Note: the PDK is modified. The flow below ran on ASAP7 with modified .lib files, in which the cells' delays, pin capacitances and power were randomly rescaled. The results are therefore not those of the original ASAP7. The other PDK files (.lef, .gds, wire RC) are unchanged.

--- src/rtl/mem_port_arbiter_pkg.sv ---
// mem_arb_pkg: shared types and defaults for the data-memory port arbiter.
//   arb_state_t      : arbiter FSM state (CPU owns the port / host owns it)
//   DEFAULT_MAX_WAIT : default host wait limit before a forced grant
package mem_arb_pkg;

    typedef enum logic {
        ARB_CPU  = 1'b0,
        ARB_HOST = 1'b1
    } arb_state_t;

    localparam int unsigned DEFAULT_DATA_WIDTH    = 20;
    localparam int unsigned DEFAULT_ADDRESS_WIDTH = 20;
    localparam int unsigned DEFAULT_MAX_WAIT      = 15;

endpackage

--- src/rtl/mem_port_arbiter_if.sv ---
// mem_port_arbiter_if: bundles the CPU load/store path, the host port and the
// data-memory port that the arbiter sits between.
//   slave  : arbiter side (takes cpu_*/host_* requests and mem_rdata,
//            drives mem_* strobes, cpu_rdata/cpu_stall, host responses)
//   master : environment side (CPU datapath, host master, data_memory)
interface mem_port_arbiter_if #(
    parameter int unsigned DATA_WIDTH    = 20,
    parameter int unsigned ADDRESS_WIDTH = 20
);
    // CPU load/store path
    logic                     cpu_re;
    logic                     cpu_we;
    logic                     cpu_be;
    logic [ADDRESS_WIDTH-1:0] cpu_addr;
    logic [DATA_WIDTH-1:0]    cpu_wdata;
    logic [DATA_WIDTH-1:0]    cpu_rdata;
    logic                     cpu_stall;
    // host port
    logic                     host_valid;
    logic                     host_we;
    logic                     host_be;
    logic [ADDRESS_WIDTH-1:0] host_addr;
    logic [DATA_WIDTH-1:0]    host_wdata;
    logic                     host_ready;
    logic                     host_rvalid;
    logic [DATA_WIDTH-1:0]    host_rdata;
    // data memory port
    logic                     mem_re;
    logic                     mem_we;
    logic                     mem_be;
    logic [ADDRESS_WIDTH-1:0] mem_addr;
    logic [DATA_WIDTH-1:0]    mem_wdata;
    logic [DATA_WIDTH-1:0]    mem_rdata;

    modport slave (
        input  cpu_re, cpu_we, cpu_be, cpu_addr, cpu_wdata,
        output cpu_rdata, cpu_stall,
        input  host_valid, host_we, host_be, host_addr, host_wdata,
        output host_ready, host_rvalid, host_rdata,
        output mem_re, mem_we, mem_be, mem_addr, mem_wdata,
        input  mem_rdata
    );

    modport master (
        output cpu_re, cpu_we, cpu_be, cpu_addr, cpu_wdata,
        input  cpu_rdata, cpu_stall,
        output host_valid, host_we, host_be, host_addr, host_wdata,
        input  host_ready, host_rvalid, host_rdata,
        input  mem_re, mem_we, mem_be, mem_addr, mem_wdata,
        output mem_rdata
    );

endinterface

--- src/rtl/mem_port_arbiter_starve_counter.sv ---
// starve_counter: saturating count of cycles the host has been kept waiting.
//   clk, rst : clock, asynchronous active-low reset
//   inc      : count one more waiting cycle (holds at MAX_WAIT)
//   clr      : restart from zero (has priority over inc)
//   sat      : count has reached MAX_WAIT
module starve_counter #(
    parameter int unsigned MAX_WAIT = 15
) (
    input  logic clk,
    input  logic rst,
    input  logic inc,
    input  logic clr,
    output logic sat
);
    localparam int unsigned CNT_W = (MAX_WAIT < 1) ? 1 : $clog2(MAX_WAIT + 1);
    localparam logic [CNT_W-1:0] CNT_MAX = CNT_W'(MAX_WAIT);

    logic [CNT_W-1:0] wait_cnt;

    always_ff @(posedge clk or negedge rst) begin
        if (!rst) begin
            wait_cnt <= '0;
        end else if (clr) begin
            wait_cnt <= '0;
        end else if (inc && (wait_cnt != CNT_MAX)) begin
            wait_cnt <= wait_cnt + 1'b1;
        end
    end

    assign sat = (wait_cnt == CNT_MAX);

endmodule

--- src/rtl/mem_port_arbiter.sv ---
// mem_port_arbiter: shares the single data-memory port between the CPU
// load/store path (priority, zero-latency pass-through) and a host master
// (one-cycle transfers that stall the CPU).
//   clk, rst : clock, asynchronous active-low reset
//   bus      : mem_port_arbiter_if.slave (cpu_*, host_*, mem_* signals)
// Build option MEM_ARB_STARVE_EN: adds a starvation guard that forces a host
// grant after MAX_WAIT waiting cycles; without it the CPU has strict priority.
module mem_port_arbiter
    import mem_arb_pkg::*;
#(
    parameter int unsigned DATA_WIDTH    = DEFAULT_DATA_WIDTH,
    parameter int unsigned ADDRESS_WIDTH = DEFAULT_ADDRESS_WIDTH,
    parameter int unsigned MAX_WAIT      = DEFAULT_MAX_WAIT
) (
    input  logic              clk,
    input  logic              rst,
    mem_port_arbiter_if.slave bus
);
    arb_state_t               state;
    logic                     cpu_busy;
    logic                     force_grant;
    logic                     next_host;

    // host request captured at the grant edge and replayed during ARB_HOST,
    // so the host may present its next request while the current one runs
    logic                     hold_we;
    logic                     hold_be;
    logic [ADDRESS_WIDTH-1:0] hold_addr;
    logic [DATA_WIDTH-1:0]    hold_wdata;

    logic                     host_ready_q;
    logic                     cpu_stall_q;
    logic                     host_rvalid_q;
    logic [DATA_WIDTH-1:0]    host_rdata_q;

    assign cpu_busy = bus.cpu_re | bus.cpu_we;

    // from ARB_CPU the host needs an idle CPU or a forced grant; from ARB_HOST
    // only an idle CPU, so the host never wins twice in a row against the CPU
    assign next_host = (state == ARB_CPU)
                     ? (bus.host_valid & (~cpu_busy | force_grant))
                     : (bus.host_valid & ~cpu_busy);

`ifdef MEM_ARB_STARVE_EN
    logic wait_inc;
    logic wait_clr;

    assign wait_inc = (state == ARB_CPU) & bus.host_valid & ~next_host;
    assign wait_clr = ~bus.host_valid | (state != ARB_CPU) | next_host;

    starve_counter #(
        .MAX_WAIT (MAX_WAIT)
    ) u_starve_counter (
        .clk (clk),
        .rst (rst),
        .inc (wait_inc),
        .clr (wait_clr),
        .sat (force_grant)
    );
`else
    assign force_grant = 1'b0;
`endif

    // stall/ready are registered copies of the next state, so they depend on
    // state only and have no combinational path from the host inputs
    always_ff @(posedge clk or negedge rst) begin
        if (!rst) begin
            state         <= ARB_CPU;
            hold_we       <= 1'b0;
            hold_be       <= 1'b0;
            hold_addr     <= '0;
            hold_wdata    <= '0;
            host_ready_q  <= 1'b0;
            cpu_stall_q   <= 1'b0;
            host_rvalid_q <= 1'b0;
            host_rdata_q  <= '0;
        end else begin
            state         <= next_host ? ARB_HOST : ARB_CPU;
            host_ready_q  <= next_host;
            cpu_stall_q   <= next_host;
            host_rvalid_q <= (state == ARB_HOST) & ~hold_we;
            if (next_host) begin
                hold_we    <= bus.host_we;
                hold_be    <= bus.host_be;
                hold_addr  <= bus.host_addr;
                hold_wdata <= bus.host_wdata;
            end
            if ((state == ARB_HOST) && !hold_we) begin
                host_rdata_q <= bus.mem_rdata;
            end
        end
    end

    always_comb begin
        bus.mem_re    = bus.cpu_re;
        bus.mem_we    = bus.cpu_we;
        bus.mem_be    = bus.cpu_be;
        bus.mem_addr  = bus.cpu_addr;
        bus.mem_wdata = bus.cpu_wdata;
        bus.cpu_rdata = bus.mem_rdata;
        if (state == ARB_HOST) begin
            bus.mem_re    = ~hold_we;
            bus.mem_we    = hold_we;
            bus.mem_be    = hold_be;
            bus.mem_addr  = hold_addr;
            bus.mem_wdata = hold_wdata;
            bus.cpu_rdata = '0;
        end
        // no memory strobes may escape while reset is held
        if (!rst) begin
            bus.mem_re = 1'b0;
            bus.mem_we = 1'b0;
            bus.mem_be = 1'b0;
        end
    end

    assign bus.cpu_stall   = cpu_stall_q;
    assign bus.host_ready  = host_ready_q;
    assign bus.host_rvalid = host_rvalid_q;
    assign bus.host_rdata  = host_rdata_q;

endmodule

--- src/flat_wrapper.sv ---
// flat-port wrapper written by rule: the top's interface ports become plain ports
module mem_port_arbiter_flat import mem_arb_pkg::*;
#(
    parameter int unsigned DATA_WIDTH    = DEFAULT_DATA_WIDTH,
    parameter int unsigned ADDRESS_WIDTH = DEFAULT_ADDRESS_WIDTH,
    parameter int unsigned MAX_WAIT      = DEFAULT_MAX_WAIT
)
  (clk, rst, bus_cpu_re, bus_cpu_we, bus_cpu_be, bus_cpu_addr, bus_cpu_wdata, bus_cpu_rdata, bus_cpu_stall, bus_host_valid, bus_host_we, bus_host_be, bus_host_addr, bus_host_wdata, bus_host_ready, bus_host_rvalid, bus_host_rdata, bus_mem_re, bus_mem_we, bus_mem_be, bus_mem_addr, bus_mem_wdata, bus_mem_rdata);
  mem_port_arbiter_if #(.DATA_WIDTH(DATA_WIDTH), .ADDRESS_WIDTH(ADDRESS_WIDTH)) bus_i ();
  input  logic clk;
  input  logic rst;
  input wire logic [$bits(bus_i.cpu_re)-1:0] bus_cpu_re;
  input wire logic [$bits(bus_i.cpu_we)-1:0] bus_cpu_we;
  input wire logic [$bits(bus_i.cpu_be)-1:0] bus_cpu_be;
  input wire logic [$bits(bus_i.cpu_addr)-1:0] bus_cpu_addr;
  input wire logic [$bits(bus_i.cpu_wdata)-1:0] bus_cpu_wdata;
  output wire logic [$bits(bus_i.cpu_rdata)-1:0] bus_cpu_rdata;
  output wire logic [$bits(bus_i.cpu_stall)-1:0] bus_cpu_stall;
  input wire logic [$bits(bus_i.host_valid)-1:0] bus_host_valid;
  input wire logic [$bits(bus_i.host_we)-1:0] bus_host_we;
  input wire logic [$bits(bus_i.host_be)-1:0] bus_host_be;
  input wire logic [$bits(bus_i.host_addr)-1:0] bus_host_addr;
  input wire logic [$bits(bus_i.host_wdata)-1:0] bus_host_wdata;
  output wire logic [$bits(bus_i.host_ready)-1:0] bus_host_ready;
  output wire logic [$bits(bus_i.host_rvalid)-1:0] bus_host_rvalid;
  output wire logic [$bits(bus_i.host_rdata)-1:0] bus_host_rdata;
  output wire logic [$bits(bus_i.mem_re)-1:0] bus_mem_re;
  output wire logic [$bits(bus_i.mem_we)-1:0] bus_mem_we;
  output wire logic [$bits(bus_i.mem_be)-1:0] bus_mem_be;
  output wire logic [$bits(bus_i.mem_addr)-1:0] bus_mem_addr;
  output wire logic [$bits(bus_i.mem_wdata)-1:0] bus_mem_wdata;
  input wire logic [$bits(bus_i.mem_rdata)-1:0] bus_mem_rdata;
  assign bus_i.cpu_re = bus_cpu_re;
  assign bus_i.cpu_we = bus_cpu_we;
  assign bus_i.cpu_be = bus_cpu_be;
  assign bus_i.cpu_addr = bus_cpu_addr;
  assign bus_i.cpu_wdata = bus_cpu_wdata;
  assign bus_cpu_rdata = bus_i.cpu_rdata;
  assign bus_cpu_stall = bus_i.cpu_stall;
  assign bus_i.host_valid = bus_host_valid;
  assign bus_i.host_we = bus_host_we;
  assign bus_i.host_be = bus_host_be;
  assign bus_i.host_addr = bus_host_addr;
  assign bus_i.host_wdata = bus_host_wdata;
  assign bus_host_ready = bus_i.host_ready;
  assign bus_host_rvalid = bus_i.host_rvalid;
  assign bus_host_rdata = bus_i.host_rdata;
  assign bus_mem_re = bus_i.mem_re;
  assign bus_mem_we = bus_i.mem_we;
  assign bus_mem_be = bus_i.mem_be;
  assign bus_mem_addr = bus_i.mem_addr;
  assign bus_mem_wdata = bus_i.mem_wdata;
  assign bus_i.mem_rdata = bus_mem_rdata;
  mem_port_arbiter #(.DATA_WIDTH(DATA_WIDTH), .ADDRESS_WIDTH(ADDRESS_WIDTH), .MAX_WAIT(MAX_WAIT)) u_core (.clk(clk), .rst(rst), .bus(bus_i));
endmodule
--- config.mk ---
export PLATFORM = asap7
export DESIGN_NAME = mem_port_arbiter_flat
export DESIGN_NICKNAME = d
export VERILOG_FILES = /design/src/rtl/mem_port_arbiter_pkg.sv /design/src/rtl/mem_port_arbiter_if.sv /design/src/rtl/mem_port_arbiter_starve_counter.sv /design/src/rtl/mem_port_arbiter.sv /design/src/flat_wrapper.sv
export SDC_FILE = /design/constraint.sdc
export NUM_CORES = 1
export LEC_CHECK = 0
export BC_NLDM_LIB_FILES = /design/modified/asap7sc7p5t_AO_RVT_FF_nldm_211120.lib /design/modified/asap7sc7p5t_INVBUF_RVT_FF_nldm_220122.lib /design/modified/asap7sc7p5t_OA_RVT_FF_nldm_211120.lib /design/modified/asap7sc7p5t_SIMPLE_RVT_FF_nldm_211120.lib /design/modified/asap7sc7p5t_SEQ_RVT_FF_nldm_220123.lib
export BUFFER_PORTS_ARGS = -buffer_cell BUFx2_ASAP7_75t_R
export CAP_MARGIN = 25
export CORE_UTILIZATION = 49
export CORNER = BC
export CTS_CLUSTER_DIAMETER = 40
export DETAILED_ROUTE_END_ITERATION = 16
export HOLD_SLACK_MARGIN = 8.0
export PLACE_DENSITY = 0.83
export SLEW_MARGIN = 20
export SYNTH_ARGS = -nofsm -noshare
export SYNTH_HDL_FRONTEND = slang
export SYNTH_SLANG_ARGS = --single-unit
--- constraint.sdc ---
# times in ps, capacitances in fF
create_clock -name clk -period 150 [get_ports clk]
set_input_delay 30 -clock clk [delete_from_list [all_inputs] [get_ports clk]]
set_output_delay 30 -clock clk [all_outputs]
set_load 1 [all_outputs]
--- asap7_excerpts/config.mk ---
# Excerpt of asap7/config.mk
# A value set with ?= is a default, which the design's own settings replace.
export DONT_USE_CELLS          = *x1p*_ASAP7* *xp*_ASAP7*
export DONT_USE_CELLS          += SDF* ICG*
export IO_PLACER_H             ?= M4
export IO_PLACER_V             ?= M5
export MIN_ROUTING_LAYER       ?= M2
export MIN_CLK_ROUTING_LAYER   ?= M4
export MAX_ROUTING_LAYER       ?= M7
--- asap7_excerpts/tech.lef ---
# Excerpt of asap7/lef/asap7_tech_1x_201209.lef
LAYER M1
  TYPE ROUTING ;
  DIRECTION VERTICAL ;
  PITCH 0.036 ;
  WIDTH 0.018 ;
END M1
LAYER M2
  TYPE ROUTING ;
  DIRECTION HORIZONTAL ;
  WIDTH 0.018 ;
  PITCH 0.045 0.036 ;
END M2
LAYER M3
  TYPE ROUTING ;
  DIRECTION VERTICAL ;
  PITCH 0.036 ;
  WIDTH 0.018 ;
END M3
LAYER M4
  TYPE ROUTING ;
  DIRECTION HORIZONTAL ;
  PITCH 0.048 ;
  WIDTH 0.024 ;
END M4
LAYER M5
  TYPE ROUTING ;
  DIRECTION VERTICAL ;
  PITCH 0.048 ;
  WIDTH 0.024 ;
END M5
LAYER M6
  TYPE ROUTING ;
  DIRECTION HORIZONTAL ;
  PITCH 0.064 ;
  WIDTH 0.032 ;
END M6
LAYER M7
  TYPE ROUTING ;
  DIRECTION VERTICAL ;
  PITCH 0.064 ;
  WIDTH 0.032 ;
  TYPE ROUTING ;
  DIRECTION VERTICAL ;
END M7
# Excerpt of asap7/lef/asap7sc7p5t_28_R_1x_220121a.lef
SITE asap7sc7p5t
  CLASS CORE ;
  SIZE 0.054 BY 0.270 ;
END asap7sc7p5t
--- asap7_excerpts/setRC.tcl ---
# Excerpt of asap7/setRC.tcl
# kohm/um and fF/um, for estimates until the routed wires are extracted.
set_layer_rc -layer M2 -resistance 4.62311E-02 -capacitance 1.84542E-01
set_layer_rc -layer M3 -resistance 3.63251E-02 -capacitance 1.53955E-01
set_layer_rc -layer M4 -resistance 2.03083E-02 -capacitance 1.89434E-01
set_layer_rc -layer M5 -resistance 1.93005E-02 -capacitance 1.71593E-01
set_layer_rc -layer M6 -resistance 1.18619E-02 -capacitance 1.76146E-01
set_layer_rc -layer M7 -resistance 1.25311E-02 -capacitance 1.47030E-01
set_wire_rc -signal -resistance 3.23151E-02 -capacitance 1.73323E-01
set_wire_rc -clock -resistance 5.13971E-02 -capacitance 1.44549E-01
--- asap7_excerpts/modified/cells.lib ---
/* modified .lib: these are not the original PDK's values */
/* Excerpt of the modified library that the flow read. Cells: for some kinds of gate, the type with
   the most total area after synthesis (run 1). It also covers part of the worst setup path after
   layout (run 1). Some of that path's arcs have their delay table, with only the index points near
   the path's slews and loads. The other tables are samples, cut to their first index points. Units
   and nominal conditions, the same in each file, are given once. Other cells, attributes and tables
   are omitted. */
/* /design/modified/asap7sc7p5t_AO_RVT_FF_nldm_211120.lib (modified) */
library (asap7sc7p5t_AO_RVT_FF_nldm_211120) {
  delay_model : table_lookup;
  capacitive_load_unit (1,ff);
  leakage_power_unit : "1pW";
  time_unit : "1ps";
  voltage_unit : "1V";
  nom_voltage : 0.77;
  lu_table_template (delay_template_7x7_x1) {
    variable_1 : input_net_transition;
    variable_2 : total_output_net_capacitance;
  }
  power_lut_template (power_template_7x7_x1) {
    variable_1 : input_transition_time;
    variable_2 : total_output_net_capacitance;
  }
  cell (AO21x1_ASAP7_75t_R) {
    area : 0.08748;
    leakage_power () {
      value : 114.001;
    }
    pin (Y) {
      direction : output;
      function : "(A1 * A2) + (B)";
      timing () {
        related_pin : "A2";
        timing_sense : positive_unate;
        timing_type : combinational;
        cell_rise (delay_template_7x7_x1) {
          index_1 ("10, 20");
          index_2 ("0.72, 1.44");
          values ( \
            "11.0184, 12.8322", \
            "12.7546, 14.6129" \
          );
        }
      }
      internal_power () {
        related_pin : "B";
        when : "(!A1 * !A2)";
        rise_power (power_template_7x7_x1) {
          index_1 ("5, 10");
          index_2 ("0.72, 1.44, 2.88");
          values ( \
            "0.0871941, 0.0912961, 0.0948535", \
            "0.0830074, 0.0863828, 0.0900648" \
          );
        }
      }
    }
    pin (A1) {
      direction : input;
      capacitance : 0.520807;
      rise_capacitance : 0.520807;
      fall_capacitance : 0.513741;
    }
    pin (A2) {
      direction : input;
      capacitance : 0.532705;
      rise_capacitance : 0.532705;
      fall_capacitance : 0.532561;
    }
    pin (B) {
      direction : input;
      capacitance : 0.532949;
      rise_capacitance : 0.526527;
      fall_capacitance : 0.532949;
    }
  }
}
/* /design/modified/asap7sc7p5t_INVBUF_RVT_FF_nldm_220122.lib (modified) */
library (asap7sc7p5t_INVBUF_RVT_FF_nldm_211120) {
  lu_table_template (delay_template_7x7_x1) {
    variable_1 : input_net_transition;
    variable_2 : total_output_net_capacitance;
  }
  cell (BUFx2_ASAP7_75t_R) {
    area : 0.0729;
    leakage_power () {
      value : 134.817;
    }
    pin (Y) {
      direction : output;
      function : "A";
      timing () {
        related_pin : "A";
        timing_sense : positive_unate;
        timing_type : combinational;
        cell_rise (delay_template_7x7_x1) {
          index_1 ("5, 10");
          index_2 ("1.44, 2.88");
          values ( \
            "16.6829, 19.6895", \
            "18.6875, 21.6865" \
          );
        }
      }
    }
    pin (A) {
      direction : input;
      capacitance : 0.657828;
      rise_capacitance : 0.657828;
      fall_capacitance : 0.657445;
    }
  }
  cell (BUFx4f_ASAP7_75t_R) {
    area : 0.11664;
    pin (Y) {
      direction : output;
      function : "A";
      timing () {
        related_pin : "A";
        timing_sense : positive_unate;
        timing_type : combinational;
        cell_fall (delay_template_7x7_x1) {
          index_1 ("10, 20");
          index_2 ("5.76, 11.52");
          values ( \
            "21.7071, 26.605", \
            "25.6287, 30.5461" \
          );
        }
      }
    }
    pin (A) {
      direction : input;
      capacitance : 1.24254;
      rise_capacitance : 1.24254;
      fall_capacitance : 1.2419;
    }
  }
  cell (BUFx6f_ASAP7_75t_R) {
    area : 0.1458;
    pin (Y) {
      direction : output;
      function : "A";
      timing () {
        related_pin : "A";
        timing_sense : positive_unate;
        timing_type : combinational;
        cell_rise (delay_template_7x7_x1) {
          index_1 ("10, 20, 40");
          index_2 ("2.88, 5.76, 11.52");
          values ( \
            "16.5818, 18.7789, 22.5645", \
            "19.8775, 22.1001, 25.9021", \
            "24.3927, 26.6776, 30.5748" \
          );
        }
      }
    }
    pin (A) {
      direction : input;
      capacitance : 1.5198;
      rise_capacitance : 1.5198;
      fall_capacitance : 1.51577;
    }
  }
  cell (INVx1_ASAP7_75t_R) {
    area : 0.04374;
    leakage_power () {
      value : 75.6696;
    }
    pin (Y) {
      direction : output;
      function : "!A";
    }
    pin (A) {
      direction : input;
      capacitance : 0.64953;
      rise_capacitance : 0.649494;
      fall_capacitance : 0.64953;
    }
  }
  cell (INVx5_ASAP7_75t_R) {
    area : 0.10206;
    pin (Y) {
      direction : output;
      function : "!A";
      timing () {
        related_pin : "A";
        timing_sense : negative_unate;
        timing_type : combinational;
        cell_rise (delay_template_7x7_x1) {
          index_1 ("10, 20");
          index_2 ("5.76, 11.52, 23.04");
          values ( \
            "7.5175, 10.5074, 16.4167", \
            "9.85673, 13.6505, 19.7067" \
          );
        }
      }
    }
    pin (A) {
      direction : input;
      capacitance : 3.067;
      rise_capacitance : 3.067;
      fall_capacitance : 3.06102;
    }
  }
}
/* /design/modified/asap7sc7p5t_OA_RVT_FF_nldm_211120.lib (modified) */
library (asap7sc7p5t_OA_RVT_FF_nldm_211120) {
  lu_table_template (delay_template_7x7_x1) {
    variable_1 : input_net_transition;
    variable_2 : total_output_net_capacitance;
  }
  cell (OA21x2_ASAP7_75t_R) {
    area : 0.10206;
    leakage_power () {
      value : 159.831;
    }
    pin (Y) {
      direction : output;
      function : "(A1 * B) + (A2 * B)";
      timing () {
        related_pin : "A1";
        timing_sense : positive_unate;
        timing_type : combinational;
        cell_rise (delay_template_7x7_x1) {
          index_1 ("5, 10");
          index_2 ("1.44, 2.88, 5.76");
          values ( \
            "12.3085, 14.3, 17.7112", \
            "13.4586, 15.4506, 18.8592" \
          );
        }
      }
    }
    pin (A1) {
      direction : input;
      capacitance : 0.544154;
      rise_capacitance : 0.536906;
      fall_capacitance : 0.544154;
    }
    pin (A2) {
      direction : input;
      capacitance : 0.570671;
      rise_capacitance : 0.570671;
      fall_capacitance : 0.57061;
    }
    pin (B) {
      direction : input;
      capacitance : 0.559962;
      rise_capacitance : 0.559962;
      fall_capacitance : 0.553742;
    }
  }
}
/* /design/modified/asap7sc7p5t_SIMPLE_RVT_FF_nldm_211120.lib (modified) */
library (asap7sc7p5t_SIMPLE_RVT_FF_nldm_250407) {
  lu_table_template (delay_template_7x7) {
    variable_1 : input_net_transition;
    variable_2 : total_output_net_capacitance;
  }
  power_lut_template (power_template_7x7) {
    variable_1 : input_transition_time;
    variable_2 : total_output_net_capacitance;
  }
  cell (AND2x2_ASAP7_75t_R) {
    area : 0.08748;
    cell_leakage_power : 200.143;
    leakage_power () {
      value : 200.143;
    }
    pin (Y) {
      direction : output;
      function : "(A * B)";
      timing () {
        related_pin : "A";
        timing_sense : positive_unate;
        timing_type : combinational;
        cell_rise (delay_template_7x7) {
          index_1 ("5, 10");
          index_2 ("1.44, 2.88");
          values ( \
            "10.5551, 12.3624", \
            "11.2596, 13.0652" \
          );
        }
      }
      internal_power () {
        related_pin : "B";
        rise_power (power_template_7x7) {
          index_1 ("5, 10, 20");
          index_2 ("1.44, 2.88");
          values ( \
            "0.34071, 0.352087", \
            "0.335558, 0.345503", \
            "0.329074, 0.335226" \
          );
        }
      }
    }
    pin (A) {
      direction : input;
      capacitance : 0.656011;
      rise_capacitance : 0.656011;
      fall_capacitance : 0.642914;
    }
    pin (B) {
      direction : input;
      capacitance : 0.669333;
      rise_capacitance : 0.668321;
      fall_capacitance : 0.669333;
    }
  }
  cell (NAND2x2_ASAP7_75t_R) {
    area : 0.1458;
    cell_leakage_power : 252.661;
    leakage_power () {
      value : 252.661;
    }
    pin (Y) {
      direction : output;
      function : "(!A) + (!B)";
      timing () {
        related_pin : "A";
        timing_sense : negative_unate;
        timing_type : combinational;
        cell_rise (delay_template_7x7) {
          index_1 ("5, 10");
          index_2 ("1.44, 2.88, 5.76");
          values ( \
            "5.31454, 6.70671, 9.40905", \
            "6.45055, 7.85116, 10.5707" \
          );
        }
      }
    }
    pin (A) {
      direction : input;
      capacitance : 1.82621;
      rise_capacitance : 1.82621;
      fall_capacitance : 1.77149;
    }
    pin (B) {
      direction : input;
      capacitance : 1.93293;
      rise_capacitance : 1.92962;
      fall_capacitance : 1.93293;
    }
  }
  cell (NOR3x2_ASAP7_75t_R) {
    area : 0.2916;
    cell_leakage_power : 127.035;
    leakage_power () {
      value : 127.035;
    }
    pin (Y) {
      direction : output;
      function : "(!A * !B * !C)";
      timing () {
        related_pin : "A";
        timing_sense : negative_unate;
        timing_type : combinational;
        cell_rise (delay_template_7x7) {
          index_1 ("5, 10");
          index_2 ("1.44, 2.88");
          values ( \
            "7.37591, 9.60621", \
            "8.85112, 11.0916" \
          );
        }
      }
    }
    pin (A) {
      direction : input;
      capacitance : 3.13251;
      rise_capacitance : 3.13251;
      fall_capacitance : 3.12115;
    }
    pin (B) {
      direction : input;
      capacitance : 3.06228;
      rise_capacitance : 2.95519;
      fall_capacitance : 3.06228;
    }
    pin (C) {
      direction : input;
      capacitance : 2.84243;
      rise_capacitance : 2.72691;
      fall_capacitance : 2.84243;
    }
  }
  cell (OR4x1_ASAP7_75t_R) {
    area : 0.10206;
    cell_leakage_power : 128.385;
    leakage_power () {
      value : 128.385;
    }
    pin (Y) {
      direction : output;
      function : "(A) + (B) + (C) + (D)";
      timing () {
        related_pin : "A";
        timing_sense : positive_unate;
        timing_type : combinational;
        cell_rise (delay_template_7x7) {
          index_1 ("5, 10, 20");
          index_2 ("0.72, 1.44");
          values ( \
            "9.36426, 11.2977", \
            "10.7023, 12.638", \
            "12.5466, 14.521" \
          );
        }
      }
    }
    pin (A) {
      direction : input;
      capacitance : 0.545252;
      rise_capacitance : 0.545252;
      fall_capacitance : 0.543965;
    }
    pin (B) {
      direction : input;
      capacitance : 0.509325;
      rise_capacitance : 0.49978;
      fall_capacitance : 0.509325;
    }
    pin (C) {
      direction : input;
      capacitance : 0.508237;
      rise_capacitance : 0.497723;
      fall_capacitance : 0.508237;
    }
    pin (D) {
      direction : input;
      capacitance : 0.523268;
      rise_capacitance : 0.511836;
      fall_capacitance : 0.523268;
    }
  }
  cell (TIEHIx1_ASAP7_75t_R) {
    area : 0.04374;
    cell_leakage_power : 1.3924;
    leakage_power () {
      value : 1.3924;
    }
    pin (H) {
      direction : output;
      function : "1";
    }
  }
}
/* /design/modified/asap7sc7p5t_SEQ_RVT_FF_nldm_220123.lib (modified) */
library (asap7sc7p5t_SEQ_RVT_FF_nldm_220123) {
  lu_table_template (delay_template_7x7) {
    variable_1 : input_net_transition;
    variable_2 : total_output_net_capacitance;
  }
  power_lut_template (passive_power_template_7x1) {
    variable_1 : input_transition_time;
  }
  cell (DFFASRHQNx1_ASAP7_75t_R) {
    area : 0.37908;
    leakage_power () {
      value : 451.89;
    }
    pin (QN) {
      direction : output;
      function : "IQN";
      timing () {
        related_pin : "CLK";
        timing_sense : non_unate;
        timing_type : rising_edge;
        cell_fall (delay_template_7x7) {
          index_1 ("20, 40");
          index_2 ("2.88, 5.76");
          values ( \
            "34.7474, 41.2964", \
            "37.561, 44.1153" \
          );
        }
      }
    }
    pin (CLK) {
      direction : input;
      capacitance : 0.483026;
      rise_capacitance : 0.483026;
      fall_capacitance : 0.48284;
      internal_power () {
        when : "(!D * !RESETN * !SETN * !QN)";
        rise_power (passive_power_template_7x1) {
          index_1 ("5, 10");
          values ( \
            "0.217425, 0.214279" \
          );
        }
      }
    }
    pin (D) {
      direction : input;
      capacitance : 0.598492;
      rise_capacitance : 0.598492;
      fall_capacitance : 0.595691;
    }
    pin (RESETN) {
      direction : input;
      capacitance : 0.770793;
      rise_capacitance : 0.770793;
      fall_capacitance : 0.768291;
    }
    pin (SETN) {
      direction : input;
      capacitance : 1.11788;
      rise_capacitance : 1.11563;
      fall_capacitance : 1.11788;
    }
    ff (IQN,IQNN) {
      clear : "!SETN";
      clocked_on : "CLK";
      next_state : "!D";
      preset : "!RESETN";
    }
  }
}
The following results are with the modified .lib, not the original.
Cells and area after synthesis (run 1), for the excerpt's cell types.
Instances and area: DFFASRHQNx1 (number 64, total area 24.261 um^2); AND2x2 (number 61, total area 5.336 um^2); AO21x1 (number 58, total area 5.074 um^2); OA21x2 (number 45, total area 4.593 um^2); OR4x1 (number 42, total area 4.287 um^2); INVx1 (number 63, total area 2.756 um^2); BUFx2 (number 18, total area 1.312 um^2); BUFx6f (number 9, total area 1.312 um^2); NOR3x2 (number 1, total area 0.292 um^2); NAND2x2 (number 1, total area 0.146 um^2); INVx5 (number 1, total area 0.102 um^2); TIEHIx1 (number 1, total area 0.044 um^2); other types (7) (number 32, total area 2.814 um^2); all cells (number 396, total area 52.328 um^2).

Cell delays on the worst setup path of the routed design (run 1). Loads are pin plus wire capacitance. Wire resistance can move a delay away from a plain table lookup.

Path type: register to output. Clock arrival at the launching flip-flop: 61.1 ps.

Arc by arc: DFFASRHQNx1 (pins CLK -> QN, edges rise -> fall, input wire delay 0.0 ps, input slew 29.0 ps, load 2.90 fF, arc delay 36.0 ps); BUFx4f (pins A -> Y, edges fall -> fall, input wire delay 0.2 ps, input slew 18.6 ps, load 7.53 fF, arc delay 26.1 ps); INVx5 (pins A -> Y, edges fall -> rise, input wire delay 1.0 ps, input slew 18.1 ps, load 10.34 fF, arc delay 11.7 ps); BUFx6f (pins A -> Y, edges rise -> rise, input wire delay 1.4 ps, input slew 17.9 ps, load 8.14 fF, arc delay 22.5 ps); AO21x1 (pins A2 -> Y, edges rise -> rise, input wire delay 1.3 ps, input slew 16.3 ps, load 0.91 fF, arc delay 12.6 ps); BUFx2 (pins A -> Y, edges rise -> rise, input wire delay 0.1 ps, input slew 7.2 ps, load 1.26 fF, arc delay 17.1 ps).

Arrival: 191.1 ps. Required time: 120.0 ps. Slack: -71.1 ps.

The following results are with the modified .lib, not the original.
==> flow_summary.json, run 1 <==
{
  "status": "finished, violations left",
  "violations": "setup timing",
  "route.top_layer_used": "M7",
  "async_reset_ff_frac": 1.00,
  "yosysWarningCount": 1,
  "wl_mm": 1.54,
  "yosysTopAreaCellShare": 0.464,
  "ir_drop_v": 0.00675,
  "cp.arrival_ps": 191,
  "pre_cts_slack_ps": -5.06,
  "hold_viol_final": 0,
  "final_max_slew_viol_count": 0,
  "synthToLayoutAreaGrowth_pct": 53.7,
  "critPathCaptureType": "output port",
  "first_iter_violations": 76,
  "root_buffer": "BUFx2",
  "remaining_drc_errors": 0,
  "hold_class": "in2reg",
  "setup_violations": 81,
  "htree_num_levels": 3,
  "wl_m3_microns": 716,
  "grt_max_degree": 45,
  "synth_cell_types": 19,
  "clkTransAtPathRegs_ps": 29,
  "die_h_microns": 12.3,
  "period_share": 1.47,
  "startpoint_type": "flip-flop",
  "wl_per_cell_microns": 1.87,
  "min_path_cells": 4,
  "ys.flop_type": "DFFASRHQNx1",
  "clk_path_buf_depth": 2,
  "m4_length_microns": 238,
  "fin_nets": 851,
  "synth_seq_cells": 64,
  "core_sq_um": 102,
  "power_density_nw_per_um2": 19400,
  "gr-total-overflow": 0,
  "maxCapViolations": 0,
  "yosysMostFrequentCell": "DFFASRHQNx1",
  "min_period_ps": 221,
  "drt_pass1_iterations": 4,
  "n_antenna_cell": 0,
  "synth.area.top_cells": "DFFASRHQNx1 (46%), AND2x2 (10%), AO21x1 (9.7%)",
  "place_congestion": 0.606,
  "routed_via_density": 6.35,
  "wl_m2_microns": 493,
  "worst_pin_slew_ps": 121,
  "fmax_mhz": 4520,
  "layout.cells.non_filler": 822,
  "grt_pass1_vias": 4988,
  "vias": 5216,
  "power.total_mw": 1.56,
  "drtAntennaViolNets": 0,
  "synthCells": 396,
  "drive_gt1_frac": 0.608,
  "syn_area_per_cell_sq_um": 0.132,
  "cp.required_ps": 120,
  "ys_top_cells_by_count": "DFFASRHQNx1 (64), INVx1 (63), AND2x2 (61), AO21x1 (58), OA21x2 (45)",
  "gr-usage-all-layers": 0.118,
  "placed_cells": 715,
  "rsz0062_at_grt": "true",
  "dp.final_hpwl_mm": 1.05,
  "clkSinkCount": 64,
  "ios": 194,
  "p_leak_nw": 81.4,
  "io_buffers": 193,
  "syn-cell-area_sq_um": 52.3,
  "final.setup_skew_ps": 4.43,
  "maxSlewHeadroom": 0.621,
  "numCtsBuffers": 9,
  "clock_latency_ps": 61,
  "worst-setup-path-type": "reg2out",
  "reg2reg_depth": 6,
  "yosys.area.top_type": "DFFASRHQNx1",
  "rows": 37,
  "ys_seq_area_frac": 0.464,
  "initial_core_util": 0.511,
  "die_area_sq_um": 152,
  "grt_pass1_wl_mm": 2.35,
  "setup_ws_ps": -71.1,
  "die_w_microns": 12.3,
  "cp_max_fo": 12,
  "cts_tree": "done"
}
[cell families (layout without fill, tap and decap cells)]
logic type,after synthesis,count (layout),share of synthesized area
flip-flops,64,64,0.464
buffers and inverters,100,389,0.119
other,1,64,0.000836
AO/OA/AOI/OAI,105,105,0.189
AND/OR/NAND/NOR,126,126,0.227
[sequential cells by signal, summed over array words and instances, names as in the netlist]
| signal | count |
|---|---|
| u_core.hold_be | 1 |
| u_core.hold_wdata | 20 |
| u_core.hold_we | 1 |
| u_core.bus.host_rdata | 20 |
| u_core.bus.host_ready | 1 |
| u_core.hold_addr | 20 |
| u_core.bus.host_rvalid | 1 |
[through the flow]
step	cell area (sq um)	util	hold slack, ps	TNS, ps
finish	80.5	0.785	18.0	-4397
global route	80.5	0.785	13.8	-4889
global placement	70.7	0.690	34.7	-39.2
CTS	78.4	0.765	8.03	-4326
detailed placement	70.7	0.690	34.8	-107
floorplan	55.1	-	18.5	0
[critical path, cell delays in order (launching register included)]
cell         delay (ps)
DFFASRHQNx1          36
BUFx4f               26
INVx5                12
BUFx6f               23
AO21x1               13
BUFx2                17
[per-layer routing]
layer  GRT usage  up-vias
M4        0.0484      104
M7       0.00267        -
M1             -     1931
M2         0.249     2699
M3         0.234      478
M5        0.0503        2
M6      0.000416        2
[final timing paths]
| kind | from | endpoint | slack (ps) |
|---|---|---|---|
| max | u_core.bus.host_ready | bus_mem_wdata[16] | -71 |
| min reg2reg | u_core.bus.host_rdata[7] | u_core.bus.host_rdata[7] | 36 |
| min | bus_host_addr[5] | u_core.hold_addr[5] | 18 |
| max reg2reg | u_core.bus.host_ready | u_core.bus.host_rdata[18] | -8 |
| min in group asynchronous | rst | u_core.hold_wdata[12] | 25 |
| max in group asynchronous | rst | u_core.hold_wdata[2] | 80 |
[cell usage in the layout, fill, tap and decap left out]
cell / count
AND2x2: 59
AND2x4: 2
AND3x1: 18
AO21x1: 58
BUFx2: 247
BUFx3: 50
BUFx4f: 1
BUFx6f: 20
BUFx8: 3
DFFASRHQNx1: 64
INVx1: 44
INVx2: 22
INVx3: 1
INVx5: 1
NAND2x1: 1
NAND2x2: 1
NOR3x2: 1
OA211x2: 2
OA21x2: 45
OR3x1: 2
OR4x1: 42
TIEHIx1: 64
[what timing repair did]
item | CTS | global route
setup endpoints to repair | 68 | 102
hold buffers | 77 | 4
gates resized for setup | 17 | 53
gates cloned | 0 | 4
endpoints found under the hold margin | 62 | 5
pin swaps | 0 | 1
setup buffers | 1 | 5
[cell type report]
type / count / area [sq um]
repair inverters: 1 / 0.0583
clock inverters: 1 / 0.0437
inverters: 66 / 3.28
well taps: 74 / 2.16
clock buffers: 15 / 1.62
fillers: 478 / 22.0
repair buffers: 306 / 24.3
multi-input cells: 231 / 21.9
tie cells: 64 / 2.80
flip-flops and latches: 64 / 24.3
[power breakdown]
part           internal, mW  leakage, nW  switching (mW)
combinational         0.320         61.5           0.297
sequential            0.455         17.9          0.0464
clock                 0.223         1.96           0.222
total                 0.999         81.4           0.565
(Power assumes the default switching activity.)
==> inputs of run 2 (changes only) <==
--- a/config.mk
+++ b/config.mk
@@ -8,13 +8,17 @@
 export BC_NLDM_LIB_FILES = /design/modified/asap7sc7p5t_AO_RVT_FF_nldm_211120.lib /design/modified/asap7sc7p5t_INVBUF_RVT_FF_nldm_220122.lib /design/modified/asap7sc7p5t_OA_RVT_FF_nldm_211120.lib /design/modified/asap7sc7p5t_SIMPLE_RVT_FF_nldm_211120.lib /design/modified/asap7sc7p5t_SEQ_RVT_FF_nldm_220123.lib
 export BUFFER_PORTS_ARGS = -buffer_cell BUFx2_ASAP7_75t_R
 export CAP_MARGIN = 25
-export CORE_UTILIZATION = 49
+export CELL_PAD_IN_SITES_DETAIL_PLACEMENT = 1
+export CELL_PAD_IN_SITES_GLOBAL_PLACEMENT = 1
+export CORE_UTILIZATION = 36
 export CORNER = BC
 export CTS_CLUSTER_DIAMETER = 40
 export DETAILED_ROUTE_END_ITERATION = 16
 export HOLD_SLACK_MARGIN = 8.0
-export PLACE_DENSITY = 0.83
+export PLACE_DENSITY_LB_ADDON = 0.1
 export SLEW_MARGIN = 20
 export SYNTH_ARGS = -nofsm -noshare
 export SYNTH_HDL_FRONTEND = slang
+export SYNTH_HIERARCHICAL = 1
+export SYNTH_MINIMUM_KEEP_SIZE = 0
 export SYNTH_SLANG_ARGS = --single-unit
The following results are with the modified .lib, not the original.
==> flow_summary.json, run 2 <==
{
  "root_buffer": "BUFx4",
  "cp_max_fo": 27,
  "dpl_cell_area_sq_um": 71.1,
  "hold_viol_final": 0,
  "fin_nets": 841,
  "p_leak_nw": 79.1,
  "fin_setup_tns_ps": -4056,
  "maxSlewHeadroom": 0.689,
  "nFillCells": 1157,
  "syn-cell-area_sq_um": 52.0,
  "status": "finished, violations left",
  "layout_common_cells": "BUFx2 (231), DFFASRHQNx1 (64), TIEHIx1 (64), AND2x2 (59), BUFx3 (52)",
  "design_area_sq_um": 79.8,
  "wl_mm": 1.62,
  "syn_area_per_cell_sq_um": 0.131,
  "seq_area_sq_um": 24.3,
  "yosysWarningCount": 33,
  "cpPeakStageDelay_ps": 41,
  "grt_max_degree": 36,
  "synth_cell_types": 17,
  "gr-usage-all-layers": 0.0988,
  "rsz0062_at_grt": "true",
  "n_antenna_cell": 0,
  "die_w_microns": 14.0,
  "clkPwrFrac": 0.267,
  "synth_seq_cells": 64,
  "ir_drop_v": 0.00518,
  "power_frac_comb": 0.402,
  "ys_top_cells_by_count": "DFFASRHQNx1 (64), INVx1 (64), AND2x2 (60), OA21x2 (45), AO21x1 (43)",
  "setup_violations": 65,
  "routed_via_density": 6.00,
  "clk_path_buf_depth": 2,
  "wl_per_cell_microns": 1.96,
  "path_cells": "BUFx6f -> AND2x2 -> AO21x1 -> BUFx3",
  "seq_power_share": 0.331,
  "pre_cts_slack_ps": -1.20,
  "ios": 194,
  "synthToLayoutAreaGrowth_pct": 53.6,
  "remaining_drc_errors": 0,
  "vias": 4951,
  "critPathSlowestCell": "DFFASRHQNx1",
  "worst-setup-path-type": "reg2out",
  "grt_pass1_vias": 5118,
  "ys_seq_area_frac": 0.467,
  "place_congestion": 0.544,
  "hold_ws_ps": 11.1,
  "yosys.area.top_type": "DFFASRHQNx1",
  "final_max_slew_viol_count": 0,
  "synthCells": 396,
  "ys.flop_type": "DFFASRHQNx1",
  "core_sq_um": 142,
  "hold_class": "in2reg",
  "drtAntennaViolNets": 0,
  "numCtsBuffers": 9,
  "period_share": 1.50,
  "power_density_nw_per_um2": 19000,
  "switching_share": 0.362,
  "multi_input_area_sq_um": 22.0,
  "async_reset_ff_frac": 1.00,
  "die_h_microns": 14.0,
  "worst_pin_slew_ps": 99.5,
  "cp.required_ps": 120,
  "rows": 44,
  "gr-total-overflow": 0,
  "power.total_mw": 1.52,
  "p_sw_mw": 0.549,
  "final_common_cell": "BUFx2",
  "dp.final_hpwl_mm": 1.16,
  "maxCapViolations": 0,
  "initial_core_util": 0.365,
  "intPower_mw": 0.967,
  "yosysTopAreaCellShare": 0.467,
  "final.setup_skew_ps": 3.16,
  "io_buffers": 193,
  "violations": "setup timing",
  "startpoint_type": "flip-flop",
  "drive_gt1_frac": 0.615,
  "clock_latency_ps": 62,
  "cts_tree": "done",
  "die_area_sq_um": 196,
  "setup_ws_ps": -75.3,
  "grt_pass1_wl_mm": 2.48,
  "critPathCaptureType": "output port",
  "min_period_ps": 225,
  "cp.arrival_ps": 195,
  "clkSinkCount": 64,
  "drt_pass1_iterations": 3,
  "synth.area.top_cells": "DFFASRHQNx1 (47%), AND2x2 (10%), OA21x2 (8.8%)",
  "clkTransAtPathRegs_ps": 19,
  "first_iter_violations": 113,
  "fmax_mhz": 4440,
  "htree_num_levels": 3
}
-- run 2: cell count changes in the layout (fill, tap and decap cells not counted), moves of 4 or more --
cell,delta
AO21x2,+15
INVx1,+4
AO21x1,-15
BUFx4,+9
BUFx2,-16
BUFx6f,-7
-- run 2: final timing paths --
| kind | from | end | slack [ps] | cells after the start |
|---|---|---|---|---|
| worst max-delay path | u_core/bus.cpu_stall | bus_mem_wdata[5] | -75 | 4 |
| worst min-delay path | bus_mem_rdata[14] | u_core/bus.host_rdata[14] | 11 | 4 |
| worst max register to register | u_core/bus.cpu_stall | u_core/bus.host_rdata[18] | 15 | 4 |
| worst min register to register | u_core/bus.host_rdata[0] | u_core/bus.host_rdata[0] | 36 | 2 |
| max in group asynchronous | rst | u_core/hold_addr[5] | 90 | 3 |
| min in group asynchronous | rst | u_core/hold_addr[2] | 13 | 3 |
-- run 2: repair_timing --
action                     CTS  global route
hold buffers                76             7
setup endpoints to repair   65            85
pin swaps                    4             0
setup buffers                0             1
hold endpoints to repair    68             7
resized for setup           22            46
-- run 2: logic make-up after synthesis --
group / after synthesis / synth area share
flip-flops: 64 / 0.467
AND/OR/NAND/NOR: 126 / 0.228
buffers and inverters: 100 / 0.110
other: 1 / 0.000841
AO/OA/AOI/OAI: 105 / 0.195
-- run 2: power groups by stage --
stage	clock network, mW	logic, mW	registers, mW
global placement	0	0.523	0.500
floorplan	0	0.305	0.497
finish	0.404	0.610	0.502
global route	0.431	0.643	0.507
CTS	0.412	0.581	0.493
detailed placement	0	0.527	0.502
-- run 2: through the flow --
stage          std cells   util
4_1_cts              817  0.551
5_1_grt              825  0.561
3_5_place_dp         726  0.499
2_1_floorplan        459      -
6_report             825  0.561
3_3_place_gp         726  0.499
-- run 2: layer usage --
layer	vias up	global-route usage	wire [microns]
M2	2620	0.208	605
M6	0	0	0
M1	1910	-	-
M7	-	0	0
M4	107	0.0400	154
M5	0	0.0452	98
M3	314	0.192	757
-- run 2: layout make-up --
class | count | share of cell area
Sequential cell | 64 | 0.304
Clock buffer | 11 | 0.0159
Tie cell | 64 | 0.0351
Clock inverter | 4 | 0.00219
Timing Repair Buffer | 297 | 0.295
Inverter | 66 | 0.0402
Multi-Input combinational cell | 231 | 0.276
Tap cell | 88 | 0.0321
-- run 2: worst max-delay path: cells and delay by family, from the launching register on --
kind / cells / cell delay [ps]
buf+inv: 2 / 46
compound gates: 1 / 12
simple gates: 1 / 19
flops: 1 / 41
==> inputs of run 3 (changes only) <==
==> constraint.sdc (replaced) <==
# times in ps, capacitances in fF
create_clock -name clk -period 150 [get_ports clk]
set_input_delay 7.5 -clock clk [delete_from_list [all_inputs] [get_ports clk]]
set_output_delay 7.5 -clock clk [all_outputs]
set_load 1 [all_outputs]
The following results are with the modified .lib, not the original.
==> flow_summary.json, run 3 (same netlist as run 2, synthesis figures left out) <==
{
  "min_period_ps": 203,
  "layout.cells.non_filler": 917,
  "wl_per_cell_microns": 2.01,
  "final_common_cell": "BUFx2",
  "die_area_sq_um": 196,
  "gr-usage-all-layers": 0.111,
  "drtAntennaViolNets": 0,
  "wl_mm": 1.84,
  "status": "finished, violations left",
  "intPower_mw": 0.989,
  "clk_path_buf_depth": 2,
  "setup_ws_ps": -53.4,
  "die_h_microns": 14.0,
  "clock_latency_ps": 62,
  "clkTransAtPathRegs_ps": 21,
  "hold_path_end": "u_core/hold_addr[10]",
  "final.setup_skew_ps": 2.96,
  "rows": 44,
  "setup_violations": 65,
  "clkSinkCount": 64,
  "drt_pass1_iterations": 3,
  "dp.final_hpwl_mm": 1.09,
  "layout_common_cells": "BUFx2 (321), INVx1 (68), DFFASRHQNx1 (64), TIEHIx1 (64), AND2x2 (59)",
  "placed_cells": 719,
  "initial_core_util": 0.365,
  "grt_pass1_vias": 5607,
  "multi_input_area_sq_um": 22.1,
  "grt_max_degree": 44,
  "worstHoldStart": "bus_host_addr[10]",
  "clkPwrFrac": 0.263,
  "htree_num_levels": 3,
  "m4_length_microns": 173,
  "n_antenna_cell": 0,
  "worst_pin_slew_ps": 122,
  "r2r_end": "u_core/bus.host_rdata[16]",
  "power_density_nw_per_um2": 17900,
  "vias": 5582,
  "die_w_microns": 14.0,
  "power.total_mw": 1.55,
  "violations": "setup timing",
  "wl_m2_microns": 638,
  "rr_startpoint": "u_core/bus.cpu_stall",
  "hold_class": "in2reg",
  "gr-total-overflow": 0,
  "io_buffers": 193,
  "fmax_mhz": 4920,
  "remaining_drc_errors": 0,
  "p_sw_mw": 0.565,
  "wl_m3_microns": 938,
  "synthToLayoutAreaGrowth_pct": 66.6,
  "fin_nets": 933,
  "period_share": 1.36,
  "final_max_slew_viol_count": 0,
  "startpoint_type": "flip-flop",
  "first_iter_violations": 124,
  "rsz0062_at_grt": "true",
  "place_congestion": 0.542,
  "numCtsBuffers": 9,
  "switching_share": 0.363,
  "seq_area_sq_um": 24.3,
  "ios": 194,
  "hold_viol_final": 0,
  "maxCapViolations": 0,
  "nFillCells": 1223,
  "cp.arrival_ps": 196,
  "rrSetupSlack_ps": 4,
  "utilization": 0.608,
  "min_path_cells": 5,
  "cp.required_ps": 143,
  "critPathCaptureType": "output port",
  "drive_gt1_frac": 0.634,
  "seq_power_share": 0.317,
  "grt_pass1_wl_mm": 2.77,
  "power_frac_comb": 0.420,
  "cts_tree": "done",
  "reg2reg_depth": 5,
  "p_leak_nw": 86.8,
  "routed_via_density": 6.09,
  "root_buffer": "BUFx4",
  "core_sq_um": 142,
  "cp_max_fo": 25,
  "maxSlewHeadroom": 0.617,
  "worst-setup-path-type": "reg2out",
  "ir_drop_v": 0.00548
}
run 3: layer usage:
metal,vias up,GRT usage,share of wire
M5,0,0.0384,0.048
M2,3001,0.224,0.35
M6,0,0,0
M4,100,0.0464,0.094
M3,387,0.233,0.51
M1,2094,-,-
M7,-,0,0
run 3: power by group through the flow:
stage	combinational [mW]	sequential, mW	clock [mW]
2_1_floorplan	0.305	0.497	0
3_3_place_gp	0.516	0.500	0
3_5_place_dp	0.520	0.502	0
4_1_cts	0.623	0.492	0.414
5_1_grt	0.687	0.497	0.436
6_report	0.653	0.493	0.408
run 3: how the worst max path moves through the flow:
stage / startpoint / end / slack [ps] / cells after the start
2_1_floorplan: u_core/bus.cpu_stall / bus_host_ready / 25 / 4
3_5_place_dp: u_core/bus.cpu_stall / bus_mem_be / 14 / 5
3_3_place_gp: u_core/bus.cpu_stall / bus_mem_be / 15 / 5
5_1_grt: u_core/bus.cpu_stall / bus_mem_wdata[7] / -62 / 4
6_report: u_core/bus.cpu_stall / bus_mem_wdata[7] / -53 / 4
4_1_cts: u_core/bus.cpu_stall / bus_mem_wdata[8] / -49 / 4
run 3: worst max-delay path, stage by stage (launching register included):
cell         delay, ps
DFFASRHQNx1         42
BUFx6f              30
AND2x2              18
AO21x1              14
BUFx3               17
run 3: repair_timing:
| item | CTS | global route |
|---|---|---|
| hold buffers | 148 | 27 |
| pin swaps | 32 | 6 |
| setup endpoints to repair | 65 | 65 |
| setup buffers | 1 | 4 |
| gates resized for setup | 57 | 8 |
| cloned | 3 | 0 |
| hold endpoints to repair | 127 | 27 |
run 3: layout make-up:
| cell class | instances | share of cell area |
|---|---|---|
| Tap cell | 88 | 0.0296 |
| Clock buffer | 11 | 0.0146 |
| Inverter | 66 | 0.0340 |
| Clock inverter | 4 | 0.00202 |
| Timing Repair Buffer | 389 | 0.353 |
| Tie cell | 64 | 0.0323 |
| Sequential cell | 64 | 0.280 |
| Multi-Input combinational cell | 231 | 0.255 |
run 3: through the flow:
stage               hold WS, ps  setup TNS (ps)  setup slack, ps  cell area [sq um]
floorplan                 -3.99               0             24.7               54.7
global placement           21.4               0             14.9               70.2
detailed placement         21.0               0             13.9               70.2
CTS                       0.909           -2664            -48.8               84.0
global route               8.08           -3207            -61.8               86.6
finish                     10.1           -2675            -53.4               86.6
